===== config.mk =====
export PLATFORM = ihp-sg13g2
export DESIGN_NAME = jk_updown_counter_flat
export DESIGN_NICKNAME = d
export VERILOG_FILES = /design/src/rtl/jk_updown_counter_pkg.sv /design/src/rtl/jk_updown_counter_if.sv /design/src/rtl/jk_updown_counter_cell.sv /design/src/rtl/jk_updown_counter.sv /design/src/flat_wrapper.sv
export SDC_FILE = /design/constraint.sdc
export NUM_CORES = 1
export LEC_CHECK = 0
export BUFFER_PORTS_ARGS = -buffer_cell sg13g2_buf_2
export CAP_MARGIN = 25
export CORE_AREA = 20 20 83 86
export DETAILED_ROUTE_END_ITERATION = 8
export DIE_AREA = 0 0 103 106
export PLACE_DENSITY = 0.41
export RECOVER_POWER = 100
export SLEW_MARGIN = 40
export SYNTH_ARGS = -nofsm -noshare
export SYNTH_HDL_FRONTEND = slang
export SYNTH_HIERARCHICAL = 1
export SYNTH_SLANG_ARGS = --single-unit

===== constraint.sdc =====
create_clock -name clk -period 0.85 [get_ports clk]
set_clock_uncertainty 0.1 [all_clocks]
set_input_delay 0.085 -clock clk [delete_from_list [all_inputs] [get_ports clk]]
set_output_delay 0.085 -clock clk [all_outputs]
set_load 0.05 [all_outputs]

===== src/rtl/jk_updown_counter_pkg.sv =====
// Shared constants and helpers for the JK-flip-flop based up/down counter.
package jk_counter_pkg;

    localparam int DEFAULT_WIDTH = 4;

    localparam logic DIR_UP   = 1'b1;
    localparam logic DIR_DOWN = 1'b0;

    // Clamp a parallel-load value to the programmed modulus (widest legal counter is 16 bits).
    function automatic logic [15:0] sat_load(input logic [15:0] d, input logic [15:0] max);
        return (d > max) ? max : d;
    endfunction

endpackage


===== src/rtl/jk_updown_counter_if.sv =====
// Control/status bundle between the counter and whatever drives it.
interface jk_updown_counter_if
    import jk_counter_pkg::*;
#(
    parameter int WIDTH = DEFAULT_WIDTH
);
    logic             en;
    logic             up_dn;
    logic             load;
    logic [WIDTH-1:0] d;
    logic [WIDTH-1:0] q;
    logic             tc;

    modport master (output en, output up_dn, output load, output d, input q, input tc);
    modport slave  (input en, input up_dn, input load, input d, output q, output tc);
endinterface


===== src/rtl/jk_updown_counter_cell.sv =====
// Single JK flip-flop: 00 hold, 01 reset, 10 set, 11 toggle; async active-low clear.
module jk_cell (
    input  logic clk,
    input  logic rst,
    input  logic i_j,
    input  logic i_k,
    output logic o_q
);
    logic r_q;

    always_ff @(posedge clk or negedge rst) begin
        if (!rst) begin
            r_q <= 1'b0;
        end else begin
            case ({i_j, i_k})
                2'b01:   r_q <= 1'b0;
                2'b10:   r_q <= 1'b1;
                2'b11:   r_q <= ~r_q;
                default: r_q <= r_q;
            endcase
        end
    end

    assign o_q = r_q;
endmodule


===== src/rtl/jk_updown_counter.sv =====
// Modulo up/down counter whose state lives entirely in JK cells; this level only
// computes the per-cell J/K drive and the combinational terminal-count flag.
module jk_updown_counter
    import jk_counter_pkg::*;
#(
    parameter int WIDTH     = DEFAULT_WIDTH,
    parameter int MAX_COUNT = 2**WIDTH - 1
) (
    input  logic                clk,
    input  logic                rst,
    jk_updown_counter_if.slave  bus
);
    localparam logic [WIDTH-1:0] MAX_Q = WIDTH'(MAX_COUNT);

    logic [WIDTH-1:0] w_q;
    logic [WIDTH-1:0] w_next_q;
    logic [WIDTH-1:0] w_t;
    logic [WIDTH-1:0] w_j;
    logic [WIDTH-1:0] w_k;
    logic             w_at_max;
    logic             w_at_zero;

    assign w_at_max  = (w_q == MAX_Q);
    assign w_at_zero = (w_q == '0);

    // d and up_dn are only looked at on the branch that uses them, so unknowns there cannot reach a cell while holding.
    always_comb begin
        w_next_q = w_q;
        w_t      = '0;
        w_j      = '0;
        w_k      = '0;
        if (bus.load) begin
            w_next_q = WIDTH'(sat_load(16'(bus.d), 16'(MAX_Q)));
            w_j      = w_next_q;
            w_k      = ~w_next_q;
        end else if (bus.en) begin
            if (bus.up_dn == DIR_UP) begin
                w_next_q = w_at_max ? '0 : w_q + 1'b1;
            end else begin
                w_next_q = w_at_zero ? MAX_Q : w_q - 1'b1;
            end
            w_t = w_q ^ w_next_q;
            w_j = w_t;
            w_k = w_t;
        end
    end

    for (genvar i = 0; i < WIDTH; i++) begin : g_cell
        jk_cell u_cell (
            .clk (clk),
            .rst (rst),
            .i_j (w_j[i]),
            .i_k (w_k[i]),
            .o_q (w_q[i])
        );
    end

    assign bus.q  = w_q;
    assign bus.tc = bus.en & ~bus.load &
                    ((bus.up_dn & w_at_max) | (~bus.up_dn & w_at_zero));
endmodule


===== src/flat_wrapper.sv =====
// flat-port wrapper written by rule: the top's interface ports become plain ports
module jk_updown_counter_flat import jk_counter_pkg::*;
#(
    parameter int WIDTH     = DEFAULT_WIDTH,
    parameter int MAX_COUNT = 2**WIDTH - 1
)
  (clk, rst, bus_en, bus_up_dn, bus_load, bus_d, bus_q, bus_tc);
  jk_updown_counter_if #(.WIDTH(WIDTH)) bus_i ();
  input  logic clk;
  input  logic rst;
  input wire logic [$bits(bus_i.en)-1:0] bus_en;
  input wire logic [$bits(bus_i.up_dn)-1:0] bus_up_dn;
  input wire logic [$bits(bus_i.load)-1:0] bus_load;
  input wire logic [$bits(bus_i.d)-1:0] bus_d;
  output wire logic [$bits(bus_i.q)-1:0] bus_q;
  output wire logic [$bits(bus_i.tc)-1:0] bus_tc;
  assign bus_i.en = bus_en;
  assign bus_i.up_dn = bus_up_dn;
  assign bus_i.load = bus_load;
  assign bus_i.d = bus_d;
  assign bus_q = bus_i.q;
  assign bus_tc = bus_i.tc;
  jk_updown_counter #(.WIDTH(WIDTH), .MAX_COUNT(MAX_COUNT)) u_core (.clk(clk), .rst(rst), .bus(bus_i));
endmodule

# ---- After elaboration in Yosys (flattened, before gate mapping)
# Cells that the tools add are included.
dict set report totals {
  register_bits 4
  output_inout_bits 5
}
dict set report op_classes {
  n_addsub 2
  n_eq_ne 13
  mux 12
  n_bitwise 13
  n_reduce_logical 5
}
# cell count
set ops {}
lappend ops {{$mux 4} 8}
lappend ops {{$eq 2x2->1 const B} 8}
lappend ops {{$pmux 1 s3} 4}
lappend ops {{$reduce_bool 3->1} 4}
lappend ops {{$eq 2x1->1 const B} 4}
lappend ops {{$not 1->1} 6}
lappend ops {{$add 4x1->4 const B} 1}
lappend ops {{$and 1x1->1} 4}
lappend ops {{$eq 4x4->1 const B} 1}
lappend ops {{$logic_not 4->1} 1}
lappend ops {{$not 4->4} 1}
lappend ops {{$sub 4x1->4 const B} 1}
lappend ops {{$xor 4x4->4} 1}
lappend ops {{$or 1x1->1} 1}

# ---- Logic depth before layout (Yosys ltp)
# Gate-level depths: netlist of the first run.
dict set report depth {
  word_depth 10
  ltp_mapped 5
  mapped_depth_nobuf 5
}

# ---- By module
# The synthesis of the first run kept the hierarchy.
# mod instances cells_each area_per_inst_um2 seq_area_each_um2
set by_module_without_submodules {}
lappend by_module_without_submodules {jk_cell 4 3 74.4 49.0}
lappend by_module_without_submodules {jk_updown_counter 1 25 268.5 0.0}

# ---- Worst setup path after synthesis of the first run
# Ideal clock, no wire load.
dict set report synth_path {
  kind {flip-flop to flip-flop}
  start {reg u_core.g_cell[0].u_cell.r_q}
  end {reg u_core.g_cell[3].u_cell.r_q}
  setup_ps 126
  arrival_time_ps 886
  required_time_ps 624
  path_slack_ps -262
  stages_incl_launch_ff 6
  period_less_slack_ps 1112
  path_cell_list {dfrbpq_1 -> and4_2 -> o21ai_1 -> o21ai_1 -> nor2_2 -> a21oi_2}
}
dict set report synth_between {
  elab_chain_cells 10
  word_cells_on_any_way 18
}
# element line
set synth_rtl {}
lappend synth_rtl {{start: declaration} jk_updown_counter_cell.sv:9} ;# logic r_q;
lappend synth_rtl {{start signal: assignment} jk_updown_counter_cell.sv:18} ;# 2'b11: r_q <= ~r_q;
lappend synth_rtl {{start signal: assignment} jk_updown_counter_cell.sv:19} ;# default: r_q <= r_q;
lappend synth_rtl {{$sub 4x1->4, or another cell as far along} jk_updown_counter.sv:40} ;# w_next_q = w_at_zero ? MAX_Q : w_q - 1'b1;
lappend synth_rtl {{$mux 4, on equally long branches} {jk_updown_counter.sv:40, jk_updown_counter.sv:38}}
lappend synth_rtl {{$mux 4 (*)} jk_updown_counter.sv:37} ;# if (bus.up_dn == DIR_UP) begin
lappend synth_rtl {{$mux 4 (*)} jk_updown_counter.sv:36} ;# end else if (bus.en) begin
lappend synth_rtl {{$mux 4 (*)} jk_updown_counter.sv:32} ;# if (bus.load) begin
lappend synth_rtl {{$xor 4x4->4 (*)} jk_updown_counter.sv:42} ;# w_t = w_q ^ w_next_q;
lappend synth_rtl {{$mux 4 (*)} jk_updown_counter.sv:36}
lappend synth_rtl {{$mux 4 (*)} jk_updown_counter.sv:32}
lappend synth_rtl {{via u_core.w_j[3]} jk_updown_counter.sv:18} ;# logic [WIDTH-1:0] w_j;
lappend synth_rtl {{$eq 2x2->1 / $eq 2x1->1 (equally long branches)} jk_updown_counter_cell.sv:15} ;# case ({i_j, i_k})
lappend synth_rtl {{$pmux 1 s3 / $reduce_bool 3->1 (equally long branches)} n/a}
lappend synth_rtl {{end signal: assignment} jk_updown_counter_cell.sv:18}
lappend synth_rtl {{end signal: assignment} jk_updown_counter_cell.sv:19}
lappend synth_rtl {{end: declaration} jk_updown_counter_cell.sv:9}
# The timed path passes the listed nets; every way through them passes the cells marked *. The select of a mux whose other input is x is not followed.
# A chain may end at the register's enable or synchronous reset.

# ---- Worst setup path in the final report of the first run
dict set report layout_path {
  start {reg u_core.g_cell[0].u_cell.r_q}
  end {out bus_tc}
}
dict set report layout_between {
  elab_chain_cells 4
  word_cells_on_any_way 6
}
# element line
set layout_rtl {}
lappend layout_rtl {{$eq 4x4->1 / $logic_not 4->1 (equally long branches)} {jk_updown_counter.sv:23, jk_updown_counter.sv:24}}
lappend layout_rtl {{$and 1x1->1} jk_updown_counter.sv:60} ;# ((bus.up_dn & w_at_max) | (~bus.up_dn & w_at_zero));
lappend layout_rtl {{$or 1x1->1 (*)} jk_updown_counter.sv:60}
lappend layout_rtl {{$and 1x1->1 (*)} jk_updown_counter.sv:59} ;# assign bus.tc = bus.en & ~bus.load &
lappend layout_rtl {{end: declaration} flat_wrapper.sv:16} ;# output wire logic [$bits(bus_i.tc)-1:0] bus_tc;
# Mark *: on every way between the ends. The rest lies on a longest branch, timed or not.

==> results of run 1 <==
==> cells in the final DEF (no fill, tap or decap), types with 2 or more instances in the layout <==
cell / Yosys / routed
buf_2: 0 / 14
buf_1: 0 / 13
a21oi_2: 6 / 6
o21ai_1: 6 / 6
nand2b_1: 4 / 4
nor2_2: 4 / 4
dfrbpq_2: 0 / 3
buf_4: 0 / 2
a21o_1: 2 / 2
inv_1: 2 / 2
==> metrics by stage <==
stage	utilization	instance area, µm²	hold slack [ps]
global route	0.225	849	98.3
finish	0.225	849	85.2
detailed placement	0.198	748	199
global placement	0.198	748	199
floorplan	-	572	82.0
CTS	0.220	831	48.8
==> worst min-delay path: cells and delay by family <==
kind | cells | cell delay (ps)
buffers and inverters | 1 | 60
AO/OA/AOI/OAI | 2 | 120
==> where the power goes <==
| group | total [mW] | internal (mW) | switching, mW |
|---|---|---|---|
| clock | 0.136 | 0.0821 | 0.0533 |
| combinational | 0.409 | 0.167 | 0.243 |
| sequential | 0.374 | 0.340 | 0.0334 |
==> logic make-up after synthesis <==
kind of cell           count (synthesis)  synth area share
flip-flops                             4             0.346
buffers and inverters                  2            0.0192
AO/OA/AOI/OAI                         14             0.295
XOR/XNOR                               1            0.0256
AND/OR/NAND/NOR                       16             0.314
==> final cells by class <==
type	count	area, µm²
Timing Repair Buffer	26	240
Inverter	2	10.9
Sequential cell	4	201
Multi-Input combinational cell	31	363
Clock buffer	4	34.5
Fill cell	283	2920
==> worst max-delay path by stage <==
stage                                                   end  cells past startpoint                                     from
finish                                               bus_tc                      4  u_core/g_cell[0].u_cell/o_q$_DFFE_PN0P_
global route                                         bus_tc                      4  u_core/g_cell[0].u_cell/o_q$_DFFE_PN0P_
CTS                                                  bus_tc                      4  u_core/g_cell[2].u_cell/o_q$_DFFE_PN0P_
detailed placement  u_core/g_cell[3].u_cell/o_q$_DFFE_PN0P_                      5  u_core/g_cell[1].u_cell/o_q$_DFFE_PN0P_
global placement    u_core/g_cell[3].u_cell/o_q$_DFFE_PN0P_                      5  u_core/g_cell[1].u_cell/o_q$_DFFE_PN0P_
floorplan           u_core/g_cell[3].u_cell/o_q$_DFFE_PN0P_                      5  u_core/g_cell[1].u_cell/o_q$_DFFE_PN0P_
==> metal layers <==
metal | part of all wire | routed length, µm | track usage | vias to the layer above
Metal1 | - | - | - | 192
Metal2 | 0.44 | 651 | 0.0409 | 149
Metal3 | 0.56 | 821 | 0.0425 | 0
Metal4 | 0 | 0 | 0 | 0
Metal5 | 0 | 0 | 0 | -
==> what timing repair did <==
action | 4_1_cts | 5_1_grt
pin swaps | 8 | 2
gates resized for setup | 4 | 3
hold buffers | 0 | 0
setup buffers | 4 | 1
endpoints found under the setup margin | 4 | 6
==> results.sh, run 1 <==
export IMPL_status="complete, but fails checks"
export IMPL_violations="setup timing"
export IMPL_p_leak_nw=185
export IMPL_rr_endpoint="u_core/g_cell[3].u_cell/o_q$_DFFE_PN0P_"
export IMPL_antenna_found_initial=0
export IMPL_clk_insertion_delay_late_ps=140
export IMPL_drtIter0Drc=13
export IMPL_taps=0
export IMPL_route_detailed_drc=0
export IMPL_area_growth_pct=50.0
export IMPL_path_clk_slew_ps=40
export IMPL_worst_path_buf_inv=1
export IMPL_gr_total_overflow=0
export IMPL_setup_ws_ps=-119
export IMPL_grt_pass1_wl_mm=2.30
export IMPL_hold_viol_final=0
export IMPL_slowest_delay_ps=190
export IMPL_portBuffers=13
export IMPL_syn_instance_count=37
export IMPL_hp_start="bus_d[3]"
export IMPL_final_layout_size_suffix_gt1_frac=0.507
export IMPL_cp_cell_sequence="nor4_2 > nand2b_1 > a21oi_2 > buf_8"
export IMPL_grt_start_max_net_pins=6
export IMPL_num_vias=341
export IMPL_criticalPathCategory="reg -> out"
export IMPL_ys_types=15
export IMPL_seq_area_frac_synth=0.346
export IMPL_rsz0062_at_grt="true"
export IMPL_synth_seq_cells=4
export IMPL_cts_root_buf="buf_2"
export IMPL_first_pass_iters=2
export IMPL_whs_path_depth=3
export IMPL_cap_violations=0
export IMPL_setup_violations=4
export IMPL_cts_sinks=4
export IMPL_syn_nets=46
export IMPL_ioPinCount=14
export IMPL_powerDensity_mw_per_mm2=1080
export IMPL_grt_pass1_vias=388
export IMPL_cp_end_kind="output pin"
export IMPL_routedWlPerCell_um=22.0
export IMPL_critical_path_top_delay_family="simple AND/OR/NAND/NOR gates"
export IMPL_diodes=0
export IMPL_cts_buffers=3
export IMPL_core_area_mm2=0.00377
export IMPL_dp_slack_ps=-47.3
export IMPL_gp_congestion=0.507
export IMPL_fin_cells=67
export IMPL_htree_levels=1
export IMPL_numPlacedInstances=58
export IMPL_critPathSlowestCell="dfrbpq_2"
export IMPL_yosysWarningCount=8
export IMPL_cp_start_kind="flip-flop"
export IMPL_drt_wl_total_mm=1.47
export IMPL_syn_area_um2=566
export IMPL_rows=16
export IMPL_fanout_violations=0
export IMPL_reg2reg_depth=6
export IMPL_track_usage=0.0210
export IMPL_synth_top_area_frac=0.346
export IMPL_die_w_um=103
export IMPL_maxSlewHeadroom=0.946
export IMPL_arrival_ps=780
export IMPL_synth_top_cells_by_count="6 x a21oi_2, 6 x o21ai_1, 4 x dfrbpq_1, 4 x nand2b_1, 4 x nor2_2"
export IMPL_fin_nets=77
export IMPL_hold_class="in -> reg"
export IMPL_viasPerCell=5.09
export IMPL_postRouteAntennaNets=0
export IMPL_fmax_ghz=1.03
export IMPL_largest_register_ffs=4
export IMPL_start_util=0.150
export IMPL_cp_max_fo=4
export IMPL_power_total_mw=0.919
export IMPL_dp_hpwl_mm=1.18
export IMPL_synth_area_leaders="dfrbpq_1 35%, a21oi_2 15%, o21ai_1 9.6%, nor2_2 7.7%, nand2b_1 6.4%"
export IMPL_yosys_area_top_type="dfrbpq_1"
export IMPL_avgSynthCellArea_um2=15.3
export IMPL_cts_tree="built"
export IMPL_r2r_start="u_core/g_cell[0].u_cell/o_q$_DFFE_PN0P_"
export IMPL_worst_slew_pin_slew_ps=135
export IMPL_holdPathEnd="u_core/g_cell[3].u_cell/o_q$_DFFE_PN0P_"
export IMPL_worstPathRequired_ps=660
export IMPL_fin_crit_sh=1.14
export IMPL_reg2reg_slack_ps=-80
export IMPL_min_period_ps=969
export IMPL_slew_viol_final=0
export IMPL_irDropWorstVdd_mv=2.38
export IMPL_clockBufferDepth=2
export IMPL_fin_setup_tns_ps=-322
export IMPL_die_area_mm2=0.0109
export IMPL_yosys_most_used_dff="dfrbpq_1"
export IMPL_die_h_um=106
(Power assumes the default switching activity.)
==> inputs of run 2 (changes only) <==
Clock period 0.85 ns to 0.9 ns, I/O delays scaled along.
==> run 2 against run 1 <==
Net effect: the run still ends with setup timing unresolved; worst setup slack better by 37 ps; critical path depth stayed put; core utilization is 0.91 points lower; sequential power is 4% lower.
==> results.sh, run 2 (synthesized netlist as in run 1, its figures left out) <==
export IMPL_path_clk_slew_ps=40
export IMPL_worst_path_buf_inv=1
export IMPL_cp_start_kind="flip-flop"
export IMPL_hold_viol_final=0
export IMPL_cp_max_fo=4
export IMPL_final_cell_mix="15 x buf_2, 11 x buf_1, 6 x a21oi_2, 6 x o21ai_1"
export IMPL_portBuffers=13
export IMPL_criticalPathCategory="reg -> out"
export IMPL_maxSlewHeadroom=0.943
export IMPL_cp_num_cells=4
export IMPL_numPlacedInstances=56
export IMPL_setup_violations=4
export IMPL_powerDensity_mw_per_mm2=1040
export IMPL_p_leak_nw=185
export IMPL_switching_share=0.368
export IMPL_fin_cells=64
export IMPL_postRouteAntennaNets=0
export IMPL_worstPathRequired_ps=710
export IMPL_route_detailed_drc=0
export IMPL_fanout_violations=0
export IMPL_slew_viol_final=0
export IMPL_gp_congestion=0.503
export IMPL_fill_cells=291
export IMPL_fin_nets=74
export IMPL_die_area_mm2=0.0109
export IMPL_drtIter0Drc=14
export IMPL_dp_hpwl_mm=1.19
export IMPL_hold_class="in -> reg"
export IMPL_clk_insertion_delay_late_ps=140
export IMPL_largest_register_ffs=4
export IMPL_cts_tree="built"
export IMPL_gr_total_overflow=0
export IMPL_track_usage=0.0213
export IMPL_violations="setup timing"
export IMPL_num_vias=335
export IMPL_drt_wl_total_mm=1.52
export IMPL_htree_levels=1
export IMPL_grt_pass1_wl_mm=2.25
export IMPL_die_w_um=103
export IMPL_routedWlPerCell_um=23.8
export IMPL_sequentialPowerShare=0.425
export IMPL_start_util=0.150
export IMPL_critPathSlowestCell="dfrbpq_2"
export IMPL_taps=0
export IMPL_final_layout_size_suffix_gt1_frac=0.516
export IMPL_cts_sinks=4
export IMPL_min_period_ps=982
export IMPL_viasPerCell=5.23
export IMPL_combPwrFrac=0.425
export IMPL_grt_start_max_net_pins=6
export IMPL_mostFrequentLayoutCell="buf_2"
export IMPL_rsz0062_at_grt="true"
export IMPL_cts_buffers=3
export IMPL_die_h_um=106
export IMPL_grt_pass1_vias=346
export IMPL_status="complete, but fails checks"
export IMPL_cts_root_buf="buf_2"
export IMPL_intPower_mw=0.536
export IMPL_clockBufferDepth=2
export IMPL_worst_slew_pin_slew_ps=144
export IMPL_cp_end_kind="output pin"
export IMPL_p_sw_mw=0.312
export IMPL_arrival_ps=790
export IMPL_fin_crit_sh=1.09
export IMPL_first_pass_iters=2
export IMPL_slowest_delay_ps=190
export IMPL_irDropWorstVdd_mv=5.66
export IMPL_rows=16
export IMPL_whs_path_depth=3
export IMPL_area_growth_pct=43.9
export IMPL_antenna_found_initial=0
export IMPL_core_area_mm2=0.00377
export IMPL_fmax_ghz=1.02
export IMPL_power_total_mw=0.848
export IMPL_clockPowerShare=0.150
export IMPL_critical_path_top_delay_family="simple AND/OR/NAND/NOR gates"
export IMPL_reg2reg_depth=6
export IMPL_cp_cell_sequence="nor4_2 > nand2b_1 > a21oi_2 > buf_8"
export IMPL_cap_violations=0
export IMPL_setup_ws_ps=-81.8
export IMPL_ioPinCount=14
export IMPL_diodes=0
==> run 2: changes by cell type in the layout (fill, tap and decap cells not counted), sizes merged <==
cell and change:
buf -3
==> run 2: cell type report <==
type	instances	area, µm²	area share
repair buffers	23	205	0.252
flip-flops and latches	4	201	0.247
multi-input cells	31	363	0.445
inverters	2	10.9	0.0134
clock buffers	4	34.5	0.0423
==> run 2: path summary, 6_finish.rpt <==
path	startpoint	endpoint	slack [ps]
worst max-delay path	u_core/g_cell[0].u_cell/o_q$_DFFE_PN0P_	bus_tc	-80
worst min-delay path	bus_d[3]	u_core/g_cell[3].u_cell/o_q$_DFFE_PN0P_	90
worst max register to register	u_core/g_cell[0].u_cell/o_q$_DFFE_PN0P_	u_core/g_cell[3].u_cell/o_q$_DFFE_PN0P_	-40
worst min register to register	u_core/g_cell[2].u_cell/o_q$_DFFE_PN0P_	u_core/g_cell[2].u_cell/o_q$_DFFE_PN0P_	310
max in group asynchronous	rst	u_core/g_cell[0].u_cell/o_q$_DFFE_PN0P_	560
min in group asynchronous	rst	u_core/g_cell[2].u_cell/o_q$_DFFE_PN0P_	110
==> run 2: layer usage <==
metal	part of all wire	global-route usage	wire (µm)	vias up
Metal4	0	0	0	0
Metal2	0.45	0.0414	679	148
Metal5	0	0	0	-
Metal1	-	-	-	187
Metal3	0.55	0.0431	844	0
==> run 2: worst register-to-register path, delay by kind of cell (launching register included) <==
| family | cells | stage delay (ps) |
|---|---|---|
| simple gates | 2 | 220 |
| compound gates | 3 | 200 |
| flops | 1 | 190 |
| buf+inv | 1 | 110 |
==> run 2: power groups by stage <==
stage | sequential (mW) | combinational [mW] | clock, mW
floorplan | 0.477 | 0.0979 | 0
global placement | 0.367 | 0.330 | 0
detailed placement | 0.368 | 0.329 | 0
CTS | 0.359 | 0.360 | 0.133
global route | 0.366 | 0.391 | 0.141
finish | 0.360 | 0.360 | 0.127
==> run 2: repair_timing <==
item	4_1_cts	5_1_grt
setup endpoints to repair	1	4
setup buffers	3	1
cloned	0	0
endpoints found under the hold margin	0	0
pin swaps	7	4
gates resized for setup	4	0
hold buffers	0	0
==> run 2: metrics by stage <==
stage	util	hold slack [ps]	instance area (µm²)	worst slack, ps	TNS (ps)
after global routing	0.216	98.5	815	-121	-316
final	0.216	92.2	815	-81.8	-140
after floorplan	-	87.0	572	-66.4	-129
after detailed placement	0.194	206	733	15.1	0
after CTS	0.214	56.6	809	-76.2	-106
after global placement	0.194	205	733	24.3	0
==> inputs of run 3 (changes only) <==
Settings changed: ABC_AREA from default to 1, PLACE_DENSITY 0.41 to 0.44.
==> run 3 against run 2 <==
Net effect: routed wire length is 2.3% lower; clock-buffer cell count is the same; the run now ends clean; core utilization increased by 3.1 points; clock power about the same; largest power group is now combinational logic; critical path type unchanged.
==> results.sh, run 3 <==
export IMPL_status="completed"
export IMPL_yosys_most_used_dff="dfrbpq_1"
export IMPL_clk_insertion_delay_late_ps=140
export IMPL_gp_congestion=0.474
export IMPL_cts_hold_buffers=0
export IMPL_cts_buffers=3
export IMPL_postRouteAntennaNets=0
export IMPL_yosys_area_top_type="dfrbpq_1"
export IMPL_drt_metal2_wl_um=843
export IMPL_rows=16
export IMPL_arrival_ps=710
export IMPL_path_clk_slew_ps=30
export IMPL_gr_total_overflow=0
export IMPL_first_pass_iters=2
export IMPL_final_cell_mix="18 x nand2_2, 14 x buf_2, 10 x buf_1, 10 x inv_2, 9 x nand2_1"
export IMPL_final_layout_size_suffix_gt1_frac=0.619
export IMPL_cp_end_kind="output pin"
export IMPL_ioPinCount=14
export IMPL_route_detailed_drc=0
export IMPL_crit_top_cell="nand2_2"
export IMPL_irDropWorstVdd_mv=5.52
export IMPL_criticalPathCategory="reg -> out"
export IMPL_synth_top_cells_by_count="15 x nand2_2, 12 x nand2_1, 10 x inv_2, 4 x dfrbpq_1, 4 x o21ai_1"
export IMPL_p_leak_nw=181
export IMPL_hold_class="in -> async"
export IMPL_track_usage=0.0225
export IMPL_ys_types=14
export IMPL_cp_max_fo=3
export IMPL_synth_seq_cells=4
export IMPL_yosysWarningCount=8
export IMPL_portBuffers=13
export IMPL_maxSlewHeadroom=0.911
export IMPL_worst_path_buf_inv=1
export IMPL_htree_levels=1
export IMPL_metal4_length_um=0
export IMPL_die_w_um=103
export IMPL_critical_path_top_delay_family="simple AND/OR/NAND/NOR gates"
export IMPL_rsz0062_at_grt="true"
export IMPL_cp_start_kind="flip-flop"
export IMPL_setup_violations=0
export IMPL_die_h_um=106
export IMPL_hold_viol_final=0
export IMPL_fin_nets=94
export IMPL_finalInstanceArea_um2=931
export IMPL_cts_sinks=4
export IMPL_powerDensity_mw_per_mm2=997
export IMPL_num_vias=394
export IMPL_syn_area_um2=688
export IMPL_fmax_ghz=1.11
export IMPL_cts_root_buf="buf_2"
export IMPL_cap_violations=0
export IMPL_syn_instance_count=59
export IMPL_grt_start_max_net_pins=6
export IMPL_min_period_ps=899
export IMPL_seq_area_frac_synth=0.285
export IMPL_worst_slew_pin_slew_ps=222
export IMPL_synth_top_area_frac=0.285
export IMPL_slew_viol_final=0
export IMPL_synth_area_leaders="dfrbpq_1 28%, nand2_2 24%, nand2_1 13%, inv_2 11%, o21ai_1 5.3%"
export IMPL_antenna_found_initial=0
export IMPL_core_area_mm2=0.00377
export IMPL_viasPerCell=4.69
export IMPL_drtIter0Drc=19
export IMPL_fill_cells=278
export IMPL_cts_tree="built"
export IMPL_routedWlPerCell_um=17.7
export IMPL_area_growth_pct=35.4
export IMPL_cp_cell_sequence="nor2_2 > nand2_2 > nand2_2 > nand2_2 > nor2_2 > buf_8"
export IMPL_drt_wl_total_mm=1.49
export IMPL_holdWs_ps=95.7
export IMPL_avgSynthCellArea_um2=11.7
export IMPL_clockBufferDepth=2
export IMPL_critPathSlowestCell="dfrbpq_2"
export IMPL_diodes=0
export IMPL_syn_nets=68
export IMPL_slowest_delay_ps=190
export IMPL_synth_most_common_cell="nand2_2"
export IMPL_fin_crit_sh=0.998
export IMPL_worstPathRequired_ps=710
export IMPL_fanout_violations=0
export IMPL_dp_hpwl_mm=1.21
export IMPL_largest_register_ffs=4
export IMPL_grt_pass1_vias=429
export IMPL_mostFrequentLayoutCell="nand2_2"
export IMPL_grt_pass1_wl_mm=2.49
export IMPL_start_util=0.182
export IMPL_placed_area_um2=829
export IMPL_wl_metal3_um=645
export IMPL_taps=0
export IMPL_die_area_mm2=0.0109
## run 3: cell types whose count changed in the layout (fill, tap and decap cells not counted), moves of 2 or more
cell,previous run,this run
nand2_2,1,18
inv_2,0,10
nand2_1,1,9
a21oi_2,6,1
nand2b_1,4,2
o21ai_1,6,4
## run 3: layout make-up
class / count / area [µm²] / area share
clock buffer: 4 / 34.5 / 0.0370
timing repair buffer: 21 / 189 / 0.203
multi-input combinational: 41 / 406 / 0.437
inverter: 14 / 99.8 / 0.107
sequential: 4 / 201 / 0.216
## run 3: worst register-to-register path: stages (launching register included)
cell and delay, ps:
dfrbpq_2 200, nor2_2 40, buf_2 80, o21ai_1 130, o21ai_1 90, inv_2 40, nand2_2 40, nand2_2 30
## run 3: timing repair
| action | CTS | global route |
|---|---|---|
| resized for setup | 2 | 4 |
| setup buffers | 5 | 1 |
| endpoints found under the setup margin | 1 | 4 |
| pin swaps | 2 | 4 |
| cloned | 0 | 0 |
## run 3: final timing paths
check                                                        startpoint                                       to  slack, ps  cells after the start
worst max-delay path            u_core/g_cell[0].u_cell/o_q$_DFFE_PN0P_                                   bus_tc          1                      6
worst min-delay path                                                rst  u_core/g_cell[2].u_cell/o_q$_DFFE_PN0P_        100                      1
worst max register to register  u_core/g_cell[0].u_cell/o_q$_DFFE_PN0P_  u_core/g_cell[1].u_cell/o_q$_DFFE_PN0P_         40                      7
worst min register to register  u_core/g_cell[3].u_cell/o_q$_DFFE_PN0P_  u_core/g_cell[3].u_cell/o_q$_DFFE_PN0P_        230                      2
max in group asynchronous                                           rst  u_core/g_cell[1].u_cell/o_q$_DFFE_PN0P_        580                      1
min in group clk                                               bus_d[2]  u_core/g_cell[2].u_cell/o_q$_DFFE_PN0P_        110                      5
## run 3: routing by layer
layer | global-route usage | vias to the layer above | part of all wire
Metal1 | - | 223 | -
Metal2 | 0.0648 | 171 | 0.57
Metal3 | 0.0306 | 0 | 0.43
Metal4 | 0 | 0 | 0
Metal5 | 0 | - | 0
## run 3: cells by family (layout without fill, tap and decap cells)
| family | after synthesis | after routing | synth area share |
|---|---|---|---|
| AOI/OAI and AO/OA | 7 | 7 | 0.106 |
| buffers and inverters | 14 | 39 | 0.145 |
| DFF | 4 | 4 | 0.285 |
| and+or+nand+nor | 34 | 34 | 0.464 |
## run 3: through the flow
step / total power [mW] / worst slack [ps] / TNS (ps) / util / instances
final: 0.928 / 1.37 / 0 / 0.247 / 84
after detailed placement: 0.772 / 47.7 / 0 / 0.220 / 74
after floorplan: 0.662 / 0.0284 / 0 / - / 59
after global routing: 1.00 / -58.7 / -85.3 / 0.247 / 84
after CTS: 0.931 / -5.05 / -5.05 / 0.242 / 83
after global placement: 0.769 / 55.7 / 0 / 0.220 / 74
## run 3: power by group
part / switching (mW) / internal [mW]
Clock: 0.0473 / 0.0775
Sequential: 0.0375 / 0.327
Combinational: 0.275 / 0.163
Total: 0.360 / 0.568
